[src/rtl/word_serializer_pkg.sv]
// Shared defaults and FSM encoding for the word serializer slice.
// No logic here; widths and state codes only.
// Imported by the interface, the mux and the top.
package serializer_pkg;

  // Default word width; must be a power of two and at least 2.
  localparam int DATA_W_DEF = 8;
  // Select width; must equal log2(DATA_W_DEF).
  localparam int SEL_W_DEF  = 3;
  // Width of the completed-word counter.
  localparam int CNT_W_DEF  = 8;

  // Two-state serializer FSM. IDLE waits for a word, SHIFT streams its bits.
  typedef enum logic {
    IDLE  = 1'b0,
    SHIFT = 1'b1
  } state_t;

endpackage

[src/rtl/word_serializer_if.sv]
// Handshake bundle between the serializer and its neighbours.
// Carries the parallel input side and the serial output side.
// master = environment driving words and out_ready, slave = serializer.
interface word_serializer_if
  import serializer_pkg::*;
#(
  parameter int DATA_W = DATA_W_DEF,
  parameter int SEL_W  = SEL_W_DEF,
  parameter int CNT_W  = CNT_W_DEF
);

  // Parallel side. Index 0 is the first bit on the wire.
  logic [0:DATA_W-1] in_word;
  logic              in_valid;
  logic              in_ready;

  // Serial side.
  logic              out_bit;
  logic              out_valid;
  logic              out_ready;
  logic              out_last;

  // Observability: live mux select and completed-word count.
  logic [SEL_W-1:0]  sel;
  logic [CNT_W-1:0]  words_done;

  modport master (
    output in_word, in_valid, out_ready,
    input  in_ready, out_bit, out_valid, out_last, sel, words_done
  );

  modport slave (
    input  in_word, in_valid, out_ready,
    output in_ready, out_bit, out_valid, out_last, sel, words_done
  );

endinterface

[src/rtl/word_serializer_bit_select_mux.sv]
// Purpose: DATA_W:1 bit-select mux, one-hot decode of sel ANDed with the word and OR-reduced.
// Latency: purely combinational, zero cycles.
// Backpressure: none; it follows sel, which the caller holds during stalls.
module bit_select_mux
  import serializer_pkg::*;
#(
  parameter int DATA_W = DATA_W_DEF,
  parameter int SEL_W  = SEL_W_DEF
) (
  input  logic [0:DATA_W-1] word,
  input  logic [SEL_W-1:0]  sel,
  output logic              bit_out
);

  logic [0:DATA_W-1] dec;

  // One-hot decode of sel; exactly one lane is enabled for any in-range select.
  always_comb begin
    dec = '0;
    for (int i = 0; i < DATA_W; i++) begin
      dec[i] = (sel == SEL_W'(i));
    end
  end

  // AND/OR selection keeps the mux balanced and free of priority chains.
  assign bit_out = |(dec & word);

endmodule

[src/rtl/word_serializer.sv]
// Purpose: holds an accepted parallel word and streams it LSB-index-first, one bit per cycle.
// Latency: word accepted at edge N shows bit 0 in cycle N+1; DATA_W cycles per word unstalled.
// Backpressure: out_ready=0 freezes sel and held_word; in_ready only opens in IDLE or on the last-bit transfer.
module word_serializer
  import serializer_pkg::*;
#(
  parameter int DATA_W = DATA_W_DEF,
  parameter int SEL_W  = SEL_W_DEF,
  parameter int CNT_W  = CNT_W_DEF
) (
  input logic              clk,
  input logic              rst,
  word_serializer_if.slave bus
);

  // Select value of the final bit of a word.
  localparam logic [SEL_W-1:0] LAST_SEL = SEL_W'(DATA_W - 1);

  state_t            state;
  logic [0:DATA_W-1] held_word;
  logic [SEL_W-1:0]  sel_q;
  logic [CNT_W-1:0]  words_done_q;

  logic              in_shift;
  logic              last_bit;
  logic              bit_xfer;
  logic              mux_bit;

  assign in_shift = (state == SHIFT);
  assign last_bit = in_shift && (sel_q == LAST_SEL);
  assign bit_xfer = in_shift && bus.out_ready;

  bit_select_mux #(
    .DATA_W (DATA_W),
    .SEL_W  (SEL_W)
  ) u_mux (
    .word    (held_word),
    .sel     (sel_q),
    .bit_out (mux_bit)
  );

  // Outputs are forced quiet while rst is asserted so nothing leaks before the
  // reset edge has been taken. in_ready looks through out_ready so a new word
  // can be taken on the same edge as the last bit leaves (no bubble).
  assign bus.in_ready   = !rst && (!in_shift || (last_bit && bus.out_ready));
  assign bus.out_valid  = !rst && in_shift;
  assign bus.out_bit    = !rst && in_shift && mux_bit;
  assign bus.out_last   = !rst && last_bit;
  assign bus.sel        = sel_q;
  assign bus.words_done = words_done_q;

  // FSM, select counter, word holding register and completed-word counter.
  always_ff @(posedge clk) begin
    if (rst) begin
      state        <= IDLE;
      sel_q        <= '0;
      held_word    <= '0;
      words_done_q <= '0;
    end else begin
      unique case (state)
        IDLE: begin
          if (bus.in_valid) begin
            held_word <= bus.in_word;
            sel_q     <= '0;
            state     <= SHIFT;
          end
        end
        SHIFT: begin
          if (bit_xfer) begin
            if (sel_q == LAST_SEL) begin
              // Counter wraps naturally at 2^CNT_W.
              words_done_q <= words_done_q + CNT_W'(1);
              sel_q        <= '0;
              if (bus.in_valid) begin
                // Back-to-back: next word starts on the very next cycle.
                held_word <= bus.in_word;
              end else begin
                state <= IDLE;
              end
            end else begin
              sel_q <= sel_q + SEL_W'(1);
            end
          end
        end
        default: begin
          state <= IDLE;
          sel_q <= '0;
        end
      endcase
    end
  end

endmodule

[src/flat_wrapper.sv]
// flat-port wrapper written by rule: the top's interface ports become plain ports
module word_serializer_flat import serializer_pkg::*;
#(
  parameter int DATA_W = DATA_W_DEF,
  parameter int SEL_W  = SEL_W_DEF,
  parameter int CNT_W  = CNT_W_DEF
)
  (clk, rst, bus_in_word, bus_in_valid, bus_out_ready, bus_in_ready, bus_out_bit, bus_out_valid, bus_out_last, bus_sel, bus_words_done);
  word_serializer_if #(.DATA_W(DATA_W), .SEL_W(SEL_W), .CNT_W(CNT_W)) bus_i ();
  input logic clk;
  input logic rst;
  input wire logic [$bits(bus_i.in_word)-1:0] bus_in_word;
  input wire logic [$bits(bus_i.in_valid)-1:0] bus_in_valid;
  input wire logic [$bits(bus_i.out_ready)-1:0] bus_out_ready;
  output wire logic [$bits(bus_i.in_ready)-1:0] bus_in_ready;
  output wire logic [$bits(bus_i.out_bit)-1:0] bus_out_bit;
  output wire logic [$bits(bus_i.out_valid)-1:0] bus_out_valid;
  output wire logic [$bits(bus_i.out_last)-1:0] bus_out_last;
  output wire logic [$bits(bus_i.sel)-1:0] bus_sel;
  output wire logic [$bits(bus_i.words_done)-1:0] bus_words_done;
  assign bus_i.in_word = bus_in_word;
  assign bus_i.in_valid = bus_in_valid;
  assign bus_i.out_ready = bus_out_ready;
  assign bus_in_ready = bus_i.in_ready;
  assign bus_out_bit = bus_i.out_bit;
  assign bus_out_valid = bus_i.out_valid;
  assign bus_out_last = bus_i.out_last;
  assign bus_sel = bus_i.sel;
  assign bus_words_done = bus_i.words_done;
  word_serializer #(.DATA_W(DATA_W), .SEL_W(SEL_W), .CNT_W(CNT_W)) u_core (.clk(clk), .rst(rst), .bus(bus_i));
endmodule
[config.mk]
export PLATFORM = ihp-sg13g2
export DESIGN_NAME = word_serializer_flat
export DESIGN_NICKNAME = d
export VERILOG_FILES = /design/src/rtl/word_serializer_pkg.sv /design/src/rtl/word_serializer_if.sv /design/src/rtl/word_serializer_bit_select_mux.sv /design/src/rtl/word_serializer.sv /design/src/flat_wrapper.sv
export SDC_FILE = /design/constraint.sdc
export NUM_CORES = 1
export LEC_CHECK = 0
export BUFFER_PORTS_ARGS = -buffer_cell sg13g2_buf_2
export CORE_MARGIN = 22
export CORE_UTILIZATION = 50
export CTS_CLUSTER_DIAMETER = 150
export DETAILED_ROUTE_END_ITERATION = 8
export MAX_ROUTING_LAYER = Metal4
export PLACE_DENSITY = 0.76
export SKIP_LAST_GASP = 1
export SYNTH_ARGS = -nofsm -noshare
export SYNTH_HDL_FRONTEND = slang
export SYNTH_SLANG_ARGS = --single-unit
export TNS_END_PERCENT = 30
[constraint.sdc]
create_clock -name clk -period 2.6 [get_ports clk]
set_input_delay 0.78 -clock clk [delete_from_list [all_inputs] [get_ports clk]]
set_output_delay 0.78 -clock clk [all_outputs]
set_load 0.02 [all_outputs]
======== Word-level counts from Yosys, hierarchy flattened ========
Cells that the tools add are included.
word-level totals
  register bits after elaboration ......... 20
  bits of input ports ..................... 12
  output and inout port bits .............. 15
  logic and storage cells ................. 45
cells by class
  add/sub/neg operators ................... 2
  eq/ne operators ......................... 10
  multiplexer cells ....................... 12
  bitwise gates (word level) .............. 2
  reduce and logical (&&, ||, !) cells .... 15
operators with widths
  kind                                                                    number
  8-bit 2-to-1 mux                                                        3
  8-bit case mux with 2 select lines                                      1
  3-bit equality test (second input constant)                             4
  3-bit 2-to-1 mux                                                        3
  8-bit by 1-bit adder with 8-bit output (second input constant)          1
  8-bit AND                                                               1
  8-bit OR reduction                                                      1
  1-bit logical AND                                                       7
  3-bit by 2-bit equality test with 1-bit output (second input constant)  2
  2-bit inequality test (second input constant)                           3
  3-bit case mux with 2 select lines                                      1
  2-bit AND reduction                                                     2
  3-bit by 1-bit adder with 3-bit output (second input constant)          1
  3-bit by 1-bit equality test with 1-bit output (second input constant)  1
  3-bit logical NOT                                                       1
  1-bit 2-to-1 mux                                                        3
  3-bit AND reduction                                                     1
  1-bit logical NOT                                                       2
  1-bit case mux with 2 select lines                                      1
  1-bit logical OR                                                        1
  1-bit inverter                                                          1

======== Longest topological paths before layout ========
Gate-level depths: netlist of the first run.
  depth after elaboration ................. 5
  gate-level depth with buffers ........... 6
  mapped depth without buffers ............ 4

======== Cells and area by module ========
Synthesis of the first run repeated with hierarchy kept, for this count alone.
second synthesis, totals
  cell total of the unflattened synthesis .. 147
  area total of the unflattened synthesis .. 2366.0 µm²
by module, submodules not included
  module           instances  cells each  area each (µm²)  seq. area each (µm²)
  word_serializer  1          144         2271.6           979.8
  bit_select_mux   1          3           94.3             0.0

======== Worst setup path before layout of the first run ========
No wires, ideal clock.
  kind .................................... input to output
  start ................................... in rst
  end ..................................... out bus_out_last
  data arrival time ....................... 1.219 ns
  data required time ...................... 1.820 ns
  setup slack ............................. 0.601 ns
  stages on the path ...................... 2
  path buffers ............................ 0
  cell sequence ........................... nor2_1 -> and4_1
between the ends
  cells in the longest elaborated chain, start to end .. 2
ends and longest elaborated chain
  element            line                   source
  from (decl)        flat_wrapper.sv:11     input logic rst;
  1-bit logical NOT  word_serializer.sv:48  assign bus.out_last = !rst && last_bit;
  1-bit logical AND  word_serializer.sv:48
  to (decl)          flat_wrapper.sv:18     output wire logic [$bits(bus_i.out_last)-1:0] bus_out_last;
Every way passes these cells.

======== Worst setup path in the final report of the first run ========
  start ................................... in bus_out_ready
  end ..................................... out bus_in_ready
between the ends
  cells in the longest elaborated chain, start to end .. 3
ends and longest elaborated chain
  element            line                   source
  from (decl)        flat_wrapper.sv:14     input wire logic [$bits(bus_i.out_ready)-1:0] bus_out_ready;
  1-bit logical AND  word_serializer.sv:45  assign bus.in_ready = !rst && (!in_shift || (last_bit && bus.out_ready));
  1-bit logical OR   word_serializer.sv:45
  1-bit logical AND  word_serializer.sv:45
  to (decl)          flat_wrapper.sv:15     output wire logic [$bits(bus_i.in_ready)-1:0] bus_in_ready;
Every way passes these cells.

==> impl_metrics.xml, run 1 <==
<?xml version="1.0" encoding="UTF-8"?>
<metrics>
  <group name="pwr">
    <metric name="p_int" unit="mW">0.477</metric>
    <metric name="post-layout-total-power" unit="mW">0.567</metric>
    <metric name="switching_component_of_the_power" unit="mW">0.0896</metric>
    <metric name="p_clk_share" unit="%">18.0</metric>
    <metric name="leakage" unit="nW">99.5</metric>
    <metric name="vdd_drop_max" unit="mV">2.07</metric>
    <metric name="powerDensity" unit="nW/um^2">249</metric>
    <metric name="power_frac_seq" unit="%">75.3</metric>
    <metric name="switching_share" unit="%">15.8</metric>
    <metric name="combPwrFrac" unit="%">6.7</metric>
  </group>
  <group name="hold_path">
    <metric name="worstHoldEndpoint" unit="">u_core.held_word[3]$_SDFFE_PP0P_</metric>
    <metric name="hold_removal_path_class" unit="">reg -&gt; reg</metric>
    <metric name="timing.hold.worst.start" unit="">u_core.held_word[3]$_SDFFE_PP0P_</metric>
    <metric name="hold_path_depth" unit="">2</metric>
  </group>
  <group name="global_routing">
    <metric name="antenna_violations_before_repair" unit="">0</metric>
    <metric name="grt_pass1_vias" unit="">872</metric>
    <metric name="grt_start_max_net_pins" unit="">9</metric>
    <metric name="grt_first_pass_wirelength" unit="mm">5.46</metric>
    <metric name="global_route.overflow_total" unit="">0</metric>
    <metric name="grt.total_usage" unit="%">6.52</metric>
  </group>
  <group name="floorplanning">
    <metric name="die-width" unit="um">106</metric>
    <metric name="initial_standard_cell_utilization_of_the_core" unit="%">51.8</metric>
    <metric name="fp.coreArea" unit="um^2">3740</metric>
    <metric name="taps" unit="">0</metric>
    <metric name="core.rowCount" unit="">16</metric>
    <metric name="design.die.area" unit="um^2">11300</metric>
    <metric name="fp.dieH" unit="um">106</metric>
    <metric name="io_pins" unit="">27</metric>
  </group>
  <group name="finish">
    <metric name="ratio_of_cells_with_drive_above_1_in_the_final_layout" unit="%">19.9</metric>
    <metric name="fillers" unit="">206</metric>
    <metric name="finalNetCount" unit="">175</metric>
    <metric name="final_util" unit="%">60.9</metric>
    <metric name="final_area" unit="um^2">2280</metric>
    <metric name="insertedDiodeCount" unit="">0</metric>
    <metric name="syn_to_final_growth" unit="%">17.4</metric>
    <metric name="post_layout_nonfiller_instances" unit="">161</metric>
  </group>
  <group name="setup_path">
    <metric name="cp_data_required_time" unit="ns">1.82</metric>
    <metric name="cp-start-kind" unit="">input port</metric>
    <metric name="nature_of_the_critical_path_endpoint" unit="">output pin</metric>
    <metric name="worst_reg_to_reg_setup_slack" unit="ns">1.24</metric>
    <metric name="timing.critical_path.fanout_max" unit="">8</metric>
    <metric name="worst-r2r-cell-count" unit="">5</metric>
    <metric name="rr_startpoint" unit="">u_core.bus.sel[0]$_SDFFE_PP0P_</metric>
    <metric name="critical_path.reg2reg.endpoint" unit="">u_core.bus.words_done[7]$_SDFFE_PP0P_</metric>
    <metric name="setup.worst_path.class" unit="">in -&gt; out</metric>
    <metric name="data_arrival_time_of_the_worst_path" unit="ns">1.38</metric>
  </group>
  <group name="timing">
    <metric name="fanout_violations" unit="">0</metric>
    <metric name="rsz0062_at_grt" unit="">false</metric>
    <metric name="final.period_utilization" unit="%">83.0</metric>
    <metric name="setup-tns-final" unit="ns">0</metric>
    <metric name="final.min_clock_period" unit="ns">2.16</metric>
    <metric name="worst_margin_slew" unit="ns">0.284</metric>
    <metric name="timing.clock.skew" unit="ns">0.00363</metric>
    <metric name="finalMaxSlewViolations" unit="">0</metric>
    <metric name="hold-worst-slack" unit="ns">0.306</metric>
    <metric name="setup_slack" unit="ns">0.441</metric>
    <metric name="slew_headroom" unit="%">88.7</metric>
    <metric name="finalHoldViolCount" unit="">0</metric>
    <metric name="max_clock_freq" unit="MHz">463</metric>
    <metric name="setup_viol" unit="">0</metric>
  </group>
  <group name="clock_tree">
    <metric name="cts.repair_timing.setup_buffer_count" unit="">0</metric>
    <metric name="tritoncts_clock_tree" unit="">built</metric>
    <metric name="post_cts_resized" unit="">0</metric>
    <metric name="h_tree_lvl_count" unit="">2</metric>
    <metric name="holdBufCountCts" unit="">0</metric>
    <metric name="cts_num_sinks" unit="">20</metric>
    <metric name="cts.root.buffer_cell" unit="">sg13g2_buf_2</metric>
    <metric name="worst_setup_hold_path_clk_slew" unit="ns">0.06</metric>
    <metric name="max-clock-path-buffers" unit="">2</metric>
    <metric name="clkLatencyLatePin" unit="ns">0.19</metric>
    <metric name="tritoncts.num_buffers" unit="">5</metric>
  </group>
  <group name="detailed_routing">
    <metric name="postRouteWirelength" unit="mm">3.43</metric>
    <metric name="metal4WireLength" unit="um">65</metric>
    <metric name="drt-vias-per-instance" unit="">5.24</metric>
    <metric name="final_antenna_net_count" unit="">0</metric>
    <metric name="detailroute.wirelength.metal3" unit="mm">1.48</metric>
    <metric name="route.detailed.wl_per_inst" unit="um">21.3</metric>
    <metric name="drt_drc_violations_left" unit="">0</metric>
    <metric name="num_vias" unit="">843</metric>
    <metric name="first_pass_iters" unit="">4</metric>
    <metric name="wl_metal2" unit="mm">1.89</metric>
    <metric name="detail_route.iter0.violations" unit="">46</metric>
  </group>
  <group name="placement">
    <metric name="dpl-instance-area" unit="um^2">2230</metric>
    <metric name="gp_congestion" unit="">0.637</metric>
    <metric name="placed_cells" unit="">156</metric>
    <metric name="io_buffer_count" unit="">26</metric>
    <metric name="place_worst_setup_slack" unit="ns">0.434</metric>
    <metric name="dp_hpwl" unit="mm">2.66</metric>
  </group>
  <group name="synthesis">
    <metric name="yosys_warnings" unit="">1</metric>
    <metric name="post_synthesis_mean_instance_area" unit="um^2">17.3</metric>
    <metric name="syn_area" unit="um^2">1940</metric>
    <metric name="synth.distinct_cells" unit="">24</metric>
    <metric name="yosys-top-cells-area" unit="">sg13g2_dfrbpq_1, sg13g2_nand2_1, sg13g2_a21oi_1</metric>
    <metric name="cells_after_synthesis" unit="">112</metric>
    <metric name="synthDominantAreaCellType" unit="">sg13g2_dfrbpq_1</metric>
    <metric name="yosysTopAreaCellShare" unit="%">50.5</metric>
    <metric name="synth.ff_latch_count" unit="">20</metric>
    <metric name="ys_seq_area_share" unit="%">50.5</metric>
  </group>
  <group name="status">
    <metric name="outcome" unit="">finished clean</metric>
  </group>
  <group name="run">
    <metric name="drv.max_cap_violation_count" unit="">0</metric>
  </group>
</metrics>
[cells in the mapped netlist]
| cell type | n |
|---|---|
| sg13g2_o21ai_1 | 3 |
| sg13g2_nand4_1 | 5 |
| sg13g2_tiehi | 1 |
| sg13g2_a21oi_2 | 1 |
| sg13g2_dfrbpq_1 | 20 |
| sg13g2_nor4_1 | 2 |
| sg13g2_nor2_1 | 13 |
| sg13g2_inv_1 | 6 |
| sg13g2_a21oi_1 | 15 |
| sg13g2_nand3b_1 | 1 |
| sg13g2_mux4_1 | 2 |
| sg13g2_nor3_1 | 2 |
| sg13g2_a21o_1 | 1 |
| sg13g2_and2_1 | 1 |
| sg13g2_nand2_1 | 19 |
| sg13g2_xor2_1 | 3 |
| sg13g2_buf_1 | 2 |
| sg13g2_nand3_1 | 2 |
| sg13g2_and4_1 | 2 |
| sg13g2_xnor2_1 | 5 |
| sg13g2_mux2_1 | 1 |
| sg13g2_buf_2 | 2 |
| sg13g2_buf_8 | 2 |
| sg13g2_buf_16 | 1 |
[power by group through the flow]
| stage | logic, mW | clock network, mW | registers [mW] |
|---|---|---|---|
| 2_1_floorplan | 0.0271 | 0 | 0.433 |
| 3_3_place_gp | 0.0360 | 0 | 0.434 |
| 3_5_place_dp | 0.0369 | 0 | 0.434 |
| 4_1_cts | 0.0376 | 0.105 | 0.427 |
| 5_1_grt | 0.0424 | 0.118 | 0.426 |
| 6_report | 0.0378 | 0.102 | 0.427 |
[flip-flops by register name, indices dropped and copies added (netlist names)]
name and flops:
u_core.bus.sel 3, u_core.bus.words_done 8, u_core.held_word 8, u_core.in_shift 1
[metal layers]
metal	share of wire, %	global-route usage (%)
Metal2	55	12.1
Metal3	43	7.24
Metal4	1.9	0
Metal5	0	-
[worst max-delay path, cell delays in order]
cell and delay (ns):
sg13g2_buf_2 0.10, sg13g2_nand4_1 0.25, sg13g2_a21oi_1 0.13, sg13g2_buf_2 0.12
[cells in the final DEF (no fill, tap or decap), drive strengths merged, types with 2 or more instances in the layout]
cell type	n
nor2	13
inv	6
tiehi	20
nor4	2
and4	2
xor2	3
mux4	2
a21oi	16
nand2	19
nand4	5
nor3	2
o21ai	3
dfrbpq	20
xnor2	5
nand3	2
buf	37
[logic make-up after synthesis]
group	count (synthesis)	synth area share (%)
multiplexers	3	4.86
flip-flops	20	50.5
AO/OA/AOI/OAI	20	9.81
AND/OR/NAND/NOR	47	20.4
buffers and inverters	13	8.13
XOR/XNOR	8	5.98
other	1	0.374
[cell type report]
type | instances | area [um^2] | share of cell area (%)
flip-flops and latches | 20 | 980 | 43.0
multi-input cells | 78 | 797 | 35.0
repair buffers | 32 | 279 | 12.3
tie cells | 20 | 145 | 6.37
clock buffers | 5 | 45.4 | 1.99
inverters | 6 | 32.7 | 1.43
[worst max-delay path by stage]
stage / cells after the start / to / startpoint
after floorplan: 2 / bus_out_last / rst
after global routing: 4 / bus_in_ready / bus_out_ready
after CTS: 4 / bus_in_ready / bus_out_ready
after detailed placement: 4 / bus_in_ready / bus_out_ready
after global placement: 4 / bus_in_ready / bus_out_ready
final: 4 / bus_in_ready / bus_out_ready
Note: power is estimated with default switching activity, not from simulation.
==> inputs of run 2 (changes only) <==
--- a/config.mk
+++ b/config.mk
@@ -5,13 +5,14 @@
 export SDC_FILE = /design/constraint.sdc
 export NUM_CORES = 1
 export LEC_CHECK = 0
+export ABC_AREA = 1
 export BUFFER_PORTS_ARGS = -buffer_cell sg13g2_buf_2
-export CORE_MARGIN = 22
-export CORE_UTILIZATION = 50
+export CORE_AREA = 22 22 85 88
 export CTS_CLUSTER_DIAMETER = 150
 export DETAILED_ROUTE_END_ITERATION = 8
+export DIE_AREA = 0 0 107 110
 export MAX_ROUTING_LAYER = Metal4
-export PLACE_DENSITY = 0.76
+export PLACE_DENSITY = 0.73
 export SKIP_LAST_GASP = 1
 export SYNTH_ARGS = -nofsm -noshare
 export SYNTH_HDL_FRONTEND = slang
==> constraint.sdc (replaced) <==
create_clock -name clk -period 2.15 [get_ports clk]
set_input_delay 0.645 -clock clk [delete_from_list [all_inputs] [get_ports clk]]
set_output_delay 0.645 -clock clk [all_outputs]
set_load 0.02 [all_outputs]
==> impl_metrics.xml, run 2 <==
<?xml version="1.0" encoding="UTF-8"?>
<metrics>
  <group name="pwr">
    <metric name="powerDensity" unit="nW/um^2">299</metric>
    <metric name="vdd_drop_max" unit="mV">2.03</metric>
    <metric name="leakage" unit="nW">118</metric>
    <metric name="post-layout-total-power" unit="mW">0.679</metric>
  </group>
  <group name="placement">
    <metric name="io_buffer_count" unit="">26</metric>
    <metric name="gp_congestion" unit="">0.618</metric>
    <metric name="dp_hpwl" unit="mm">2.83</metric>
  </group>
  <group name="synthesis">
    <metric name="synth_most_common_cell" unit="">sg13g2_nand2_1</metric>
    <metric name="synth.cells.most_frequent" unit="">sg13g2_nand2_1, sg13g2_dfrbpq_1, sg13g2_a21oi_1, sg13g2_inv_1, sg13g2_nor2_1</metric>
    <metric name="synth.ff_latch_count" unit="">20</metric>
    <metric name="yosysTopAreaCellShare" unit="%">52.9</metric>
    <metric name="syn_area" unit="um^2">1850</metric>
    <metric name="post_synthesis_mean_instance_area" unit="um^2">14.5</metric>
    <metric name="synthDominantAreaCellType" unit="">sg13g2_dfrbpq_1</metric>
    <metric name="yosys-top-cells-area" unit="">sg13g2_dfrbpq_1, sg13g2_nand2_1, sg13g2_a21oi_1</metric>
    <metric name="ys.flop_type" unit="">sg13g2_dfrbpq_1</metric>
    <metric name="yosys_warnings" unit="">1</metric>
    <metric name="ys_seq_area_share" unit="%">52.9</metric>
    <metric name="cells_after_synthesis" unit="">128</metric>
    <metric name="synth.distinct_cells" unit="">21</metric>
  </group>
  <group name="timing">
    <metric name="worst_margin_slew" unit="ns">0.173</metric>
    <metric name="finalHoldViolCount" unit="">0</metric>
    <metric name="final.period_utilization" unit="%">86.5</metric>
    <metric name="timing.clock.skew" unit="ns">0.00329</metric>
    <metric name="slew_headroom" unit="%">93.1</metric>
    <metric name="final.min_clock_period" unit="ns">1.86</metric>
    <metric name="fanout_violations" unit="">0</metric>
    <metric name="rsz0062_at_grt" unit="">false</metric>
    <metric name="finalMaxSlewViolations" unit="">0</metric>
    <metric name="setup-tns-final" unit="ns">0</metric>
    <metric name="setup_viol" unit="">0</metric>
    <metric name="max_clock_freq" unit="MHz">538</metric>
  </group>
  <group name="detailed_routing">
    <metric name="postRouteWirelength" unit="mm">3.43</metric>
    <metric name="final_antenna_net_count" unit="">0</metric>
    <metric name="num_vias" unit="">900</metric>
    <metric name="detailroute.wirelength.metal3" unit="mm">1.46</metric>
    <metric name="metal4WireLength" unit="um">39</metric>
    <metric name="route.detailed.wl_per_inst" unit="um">19.3</metric>
    <metric name="detail_route.iter0.violations" unit="">94</metric>
    <metric name="drt_drc_violations_left" unit="">0</metric>
    <metric name="routed.top_layer" unit="">Metal4</metric>
    <metric name="first_pass_iters" unit="">3</metric>
    <metric name="wl_metal2" unit="mm">1.94</metric>
    <metric name="drt-vias-per-instance" unit="">5.06</metric>
  </group>
  <group name="global_routing">
    <metric name="grt_pass1_vias" unit="">886</metric>
    <metric name="global_route.overflow_total" unit="">0</metric>
    <metric name="grt_start_max_net_pins" unit="">9</metric>
    <metric name="antenna_violations_before_repair" unit="">0</metric>
    <metric name="grt_first_pass_wirelength" unit="mm">5.31</metric>
    <metric name="grt.total_usage" unit="%">5.96</metric>
  </group>
  <group name="floorplanning">
    <metric name="taps" unit="">0</metric>
    <metric name="die-width" unit="um">107</metric>
    <metric name="design.die.area" unit="um^2">11800</metric>
    <metric name="fp.coreArea" unit="um^2">4040</metric>
    <metric name="core.rowCount" unit="">17</metric>
    <metric name="fp.dieH" unit="um">110</metric>
    <metric name="initial_standard_cell_utilization_of_the_core" unit="%">45.8</metric>
    <metric name="io_pins" unit="">27</metric>
  </group>
  <group name="finish">
    <metric name="insertedDiodeCount" unit="">0</metric>
    <metric name="fillers" unit="">234</metric>
    <metric name="layout_commonest_cell" unit="">sg13g2_nand2_1</metric>
    <metric name="ratio_of_cells_with_drive_above_1_in_the_final_layout" unit="%">21.9</metric>
    <metric name="syn_to_final_growth" unit="%">22.6</metric>
    <metric name="layout.cells.most_common_list" unit="">sg13g2_nand2_1, sg13g2_buf_2, sg13g2_dfrbpq_1, sg13g2_tiehi, sg13g2_a21oi_1</metric>
    <metric name="finalNetCount" unit="">192</metric>
  </group>
  <group name="clock_tree">
    <metric name="cts.root.buffer_cell" unit="">sg13g2_buf_2</metric>
    <metric name="cts_num_sinks" unit="">20</metric>
    <metric name="h_tree_lvl_count" unit="">2</metric>
    <metric name="max-clock-path-buffers" unit="">2</metric>
    <metric name="clkLatencyLatePin" unit="ns">0.19</metric>
    <metric name="worst_setup_hold_path_clk_slew" unit="ns">0.05</metric>
    <metric name="tritoncts_clock_tree" unit="">built</metric>
    <metric name="holdBufCountCts" unit="">0</metric>
    <metric name="cts.repair_timing.setup_buffer_count" unit="">0</metric>
    <metric name="post_cts_resized" unit="">0</metric>
    <metric name="tritoncts.num_buffers" unit="">5</metric>
  </group>
  <group name="hold_path">
    <metric name="timing.hold.worst.start" unit="">u_core.held_word[1]$_SDFFE_PP0P_</metric>
    <metric name="hold_removal_path_class" unit="">reg -&gt; reg</metric>
  </group>
  <group name="setup_path">
    <metric name="cp-start-kind" unit="">input port</metric>
    <metric name="cp_data_required_time" unit="ns">1.50</metric>
    <metric name="timing.critical_path.fanout_max" unit="">7</metric>
    <metric name="setup.worst_path.class" unit="">in -&gt; out</metric>
    <metric name="rr_startpoint" unit="">u_core.bus.sel[1]$_SDFFE_PP0P_</metric>
    <metric name="data_arrival_time_of_the_worst_path" unit="ns">1.21</metric>
    <metric name="timing.critical_path.from" unit="">bus_out_ready</metric>
    <metric name="nature_of_the_critical_path_endpoint" unit="">output pin</metric>
  </group>
  <group name="status">
    <metric name="outcome" unit="">finished clean</metric>
  </group>
  <group name="run">
    <metric name="drv.max_cap_violation_count" unit="">0</metric>
  </group>
</metrics>
[run 2: cell types whose count changed in the layout (fill, tap and decap cells not counted), sizes merged, moves of 4 or more]
| cell | previous run | this run |
|---|---|---|
| nor3 | 2 | 7 |
| nand4 | 5 | 1 |
| inv | 6 | 15 |
| xnor2 | 5 | 0 |
| nand2 | 19 | 35 |
| buf | 37 | 33 |
| nor2b | 0 | 5 |
[run 2: cell families after synthesis]
family	share of synthesized area, %
AOI/OAI and AO/OA	10.1
buffers and inverters	5.29
DFF	52.9
other	0.392
and+or+nand+nor	31.3
[run 2: path summary, 6_finish.rpt]
check / endpoint / slack (ns) / depth (start not counted)
max reg2reg: u_core.held_word[3]$_SDFFE_PP0P_ / 1.04 / 6
min reg2reg: u_core.held_word[1]$_SDFFE_PP0P_ / 0.31 / 2
min: u_core.held_word[1]$_SDFFE_PP0P_ / 0.31 / 2
max: bus_in_ready / 0.29 / 6
[run 2: per-layer routing]
layer   vias to the layer above  GRT usage (%)
Metal2                      384           11.4
Metal5                        -              -
Metal1                      504              -
Metal3                       12           6.34
Metal4                        0              0
[run 2: area by class of cell]
class	instances	area, um^2	area share (%)
tie cells	20	145	6.39
flip-flops and latches	20	980	43.2
inverters	15	83.5	3.68
repair buffers	28	250	11.0
multi-input cells	90	766	33.7
clock buffers	5	45.4	2.00
[run 2: worst max-delay path, cell delays in order]
cell            delay (ns)
sg13g2_buf_2          0.05
sg13g2_nand2_1        0.09
sg13g2_nor2_2         0.17
sg13g2_inv_2          0.07
sg13g2_a21oi_1        0.07
sg13g2_buf_2          0.11
[run 2: power by group]
part	switching (mW)	internal, mW
combinational	0.0256	0.0157
clock	0.0724	0.0461
sequential	0.00595	0.513
total	0.104	0.575
[run 2: stage by stage]
step	setup WS, ns	std cells	utilization (%)	area (um^2)	hold WS, ns
floorplan	0.230	147	-	1990	0.281
global placement	0.304	173	55.1	2220	0.293
detailed placement	0.288	173	55.1	2220	0.300
CTS	0.286	178	56.2	2270	0.317
global route	0.245	178	56.2	2270	0.335
finish	0.291	178	56.2	2270	0.311
==> inputs of run 3 (changes only) <==
--- a/config.mk
+++ b/config.mk
@@ -5,14 +5,13 @@
 export SDC_FILE = /design/constraint.sdc
 export NUM_CORES = 1
 export LEC_CHECK = 0
-export ABC_AREA = 1
 export BUFFER_PORTS_ARGS = -buffer_cell sg13g2_buf_2
-export CORE_AREA = 22 22 85 88
+export CORE_MARGIN = 22
+export CORE_UTILIZATION = 50
 export CTS_CLUSTER_DIAMETER = 150
 export DETAILED_ROUTE_END_ITERATION = 8
-export DIE_AREA = 0 0 107 110
 export MAX_ROUTING_LAYER = Metal4
-export PLACE_DENSITY = 0.73
+export PLACE_DENSITY = 0.76
 export SKIP_LAST_GASP = 1
 export SYNTH_ARGS = -nofsm -noshare
 export SYNTH_HDL_FRONTEND = slang
==> impl_metrics.xml, run 3 (synthesis results as in run 1) <==
<?xml version="1.0" encoding="UTF-8"?>
<metrics>
  <group name="detailed_routing">
    <metric name="drt-vias-per-instance" unit="">5.41</metric>
    <metric name="final_antenna_net_count" unit="">0</metric>
    <metric name="num_vias" unit="">877</metric>
    <metric name="route.detailed.wl_per_inst" unit="um">20.7</metric>
    <metric name="first_pass_iters" unit="">4</metric>
    <metric name="postRouteWirelength" unit="mm">3.35</metric>
    <metric name="drt_drc_violations_left" unit="">0</metric>
    <metric name="detail_route.iter0.violations" unit="">37</metric>
  </group>
  <group name="finish">
    <metric name="final_util" unit="%">61.0</metric>
    <metric name="finalNetCount" unit="">176</metric>
    <metric name="syn_to_final_growth" unit="%">17.8</metric>
    <metric name="layout_commonest_cell" unit="">sg13g2_buf_2</metric>
    <metric name="layout.cells.most_common_list" unit="">sg13g2_buf_2, sg13g2_dfrbpq_1, sg13g2_tiehi</metric>
    <metric name="ratio_of_cells_with_drive_above_1_in_the_final_layout" unit="%">19.8</metric>
    <metric name="insertedDiodeCount" unit="">0</metric>
  </group>
  <group name="pwr">
    <metric name="post-layout-total-power" unit="mW">0.681</metric>
    <metric name="powerDensity" unit="nW/um^2">298</metric>
    <metric name="vdd_drop_max" unit="mV">9.60</metric>
    <metric name="leakage" unit="nW">98.4</metric>
  </group>
  <group name="placement">
    <metric name="dp_hpwl" unit="mm">2.73</metric>
    <metric name="gp_congestion" unit="">0.635</metric>
    <metric name="io_buffer_count" unit="">26</metric>
    <metric name="place_worst_setup_slack" unit="ns">0.341</metric>
  </group>
  <group name="global_routing">
    <metric name="global_route.overflow_total" unit="">0</metric>
    <metric name="antenna_violations_before_repair" unit="">0</metric>
    <metric name="grt_start_max_net_pins" unit="">9</metric>
    <metric name="grt_first_pass_wirelength" unit="mm">5.39</metric>
    <metric name="grt_pass1_vias" unit="">919</metric>
    <metric name="grt.total_usage" unit="%">6.28</metric>
  </group>
  <group name="timing">
    <metric name="fanout_violations" unit="">0</metric>
    <metric name="finalMaxSlewViolations" unit="">0</metric>
    <metric name="final.period_utilization" unit="%">83.7</metric>
    <metric name="setup_viol" unit="">0</metric>
    <metric name="max_clock_freq" unit="MHz">556</metric>
    <metric name="worst_margin_slew" unit="ns">0.278</metric>
    <metric name="slew_headroom" unit="%">88.9</metric>
    <metric name="setup_slack" unit="ns">0.350</metric>
    <metric name="timing.clock.skew" unit="ns">0.00817</metric>
    <metric name="hold-worst-slack" unit="ns">0.304</metric>
    <metric name="rsz0062_at_grt" unit="">false</metric>
    <metric name="setup-tns-final" unit="ns">0</metric>
    <metric name="final.min_clock_period" unit="ns">1.80</metric>
    <metric name="finalHoldViolCount" unit="">0</metric>
  </group>
  <group name="floorplanning">
    <metric name="core.rowCount" unit="">16</metric>
    <metric name="design.die.area" unit="um^2">11300</metric>
    <metric name="fp.coreArea" unit="um^2">3740</metric>
    <metric name="taps" unit="">0</metric>
    <metric name="fp.dieH" unit="um">106</metric>
    <metric name="die-width" unit="um">106</metric>
    <metric name="io_pins" unit="">27</metric>
    <metric name="initial_standard_cell_utilization_of_the_core" unit="%">51.8</metric>
  </group>
  <group name="clock_tree">
    <metric name="max-clock-path-buffers" unit="">2</metric>
    <metric name="cts.root.buffer_cell" unit="">sg13g2_buf_2</metric>
    <metric name="tritoncts_clock_tree" unit="">built</metric>
    <metric name="tritoncts.num_buffers" unit="">5</metric>
    <metric name="cts.repair_timing.setup_buffer_count" unit="">0</metric>
    <metric name="holdBufCountCts" unit="">0</metric>
    <metric name="clkLatencyLatePin" unit="ns">0.19</metric>
    <metric name="post_cts_resized" unit="">0</metric>
    <metric name="worst_setup_hold_path_clk_slew" unit="ns">0.05</metric>
    <metric name="cts_num_sinks" unit="">20</metric>
    <metric name="h_tree_lvl_count" unit="">2</metric>
  </group>
  <group name="setup_path">
    <metric name="data_arrival_time_of_the_worst_path" unit="ns">1.15</metric>
    <metric name="cp_data_required_time" unit="ns">1.50</metric>
    <metric name="timing.critical_path.fanout_max" unit="">8</metric>
    <metric name="cp-start-kind" unit="">input port</metric>
    <metric name="worst_reg_to_reg_setup_slack" unit="ns">0.83</metric>
    <metric name="nature_of_the_critical_path_endpoint" unit="">output pin</metric>
    <metric name="setup.worst_path.class" unit="">in -&gt; out</metric>
  </group>
  <group name="run">
    <metric name="drv.max_cap_violation_count" unit="">0</metric>
  </group>
  <group name="hold_path">
    <metric name="hold_removal_path_class" unit="">reg -&gt; reg</metric>
  </group>
  <group name="status">
    <metric name="outcome" unit="">finished clean</metric>
  </group>
</metrics>
## run 3: cell count changes in the layout (fill, tap and decap cells not counted), moves of 2 or more
| cell | before | now |
|---|---|---|
| sg13g2_nand2_1 | 33 | 19 |
| sg13g2_xnor2_1 | 0 | 5 |
| sg13g2_nand2_2 | 2 | 0 |
| sg13g2_and4_1 | 0 | 2 |
| sg13g2_inv_1 | 14 | 6 |
| sg13g2_nor3_1 | 7 | 2 |
| sg13g2_xor2_1 | 0 | 3 |
| sg13g2_mux4_1 | 0 | 2 |
| sg13g2_nor2b_2 | 3 | 0 |
| sg13g2_nor2b_1 | 2 | 0 |
| sg13g2_nand4_1 | 1 | 5 |
| sg13g2_buf_1 | 2 | 7 |
## run 3: path summary, 6_finish.rpt
path                                                               to                        startpoint  cells past startpoint
worst min-delay path                 u_core.held_word[0]$_SDFFE_PP0P_  u_core.held_word[0]$_SDFFE_PP0P_                      2
worst max register to register  u_core.bus.words_done[7]$_SDFFE_PP0P_    u_core.bus.sel[0]$_SDFFE_PP0P_                      5
worst min register to register       u_core.held_word[0]$_SDFFE_PP0P_  u_core.held_word[0]$_SDFFE_PP0P_                      2
worst max-delay path                                     bus_in_ready                     bus_out_ready                      4
## run 3: worst max-delay path: stages
cell	delay, ns
sg13g2_buf_2	0.10
sg13g2_nand4_1	0.16
sg13g2_a21oi_1	0.13
sg13g2_buf_2	0.12
## run 3: per-layer routing
metal / share of wire, % / vias up / global-route usage, % / wire [um]
Metal1: - / 475 / - / -
Metal2: 53 / 378 / 11.7 / 1770
Metal3: 45 / 24 / 6.95 / 1490
Metal4: 2.4 / 0 / 0 / 81
Metal5: 0 / - / - / 0
## run 3: cell type report
| class | instances | area (um^2) |
|---|---|---|
| inverter | 6 | 32.7 |
| timing repair buffer | 33 | 287 |
| multi-input combinational | 78 | 797 |
| clock buffer | 5 | 45.4 |
| sequential | 20 | 980 |
| tie | 20 | 145 |
| fill | 207 | 1460 |
## run 3: power by group
part / switching [mW] / total, mW / internal (mW)
Combinational: 0.0265 / 0.0450 / 0.0184
Sequential: 0.00427 / 0.517 / 0.512
Clock: 0.0735 / 0.120 / 0.0462
Total: 0.104 / 0.681 / 0.577
## run 3: per-stage QoR
stage | std cells | instance area, um^2
CTS | 162 | 2290
global route | 162 | 2290
floorplan | 131 | 2080
finish | 162 | 2290
global placement | 157 | 2240
detailed placement | 157 | 2240
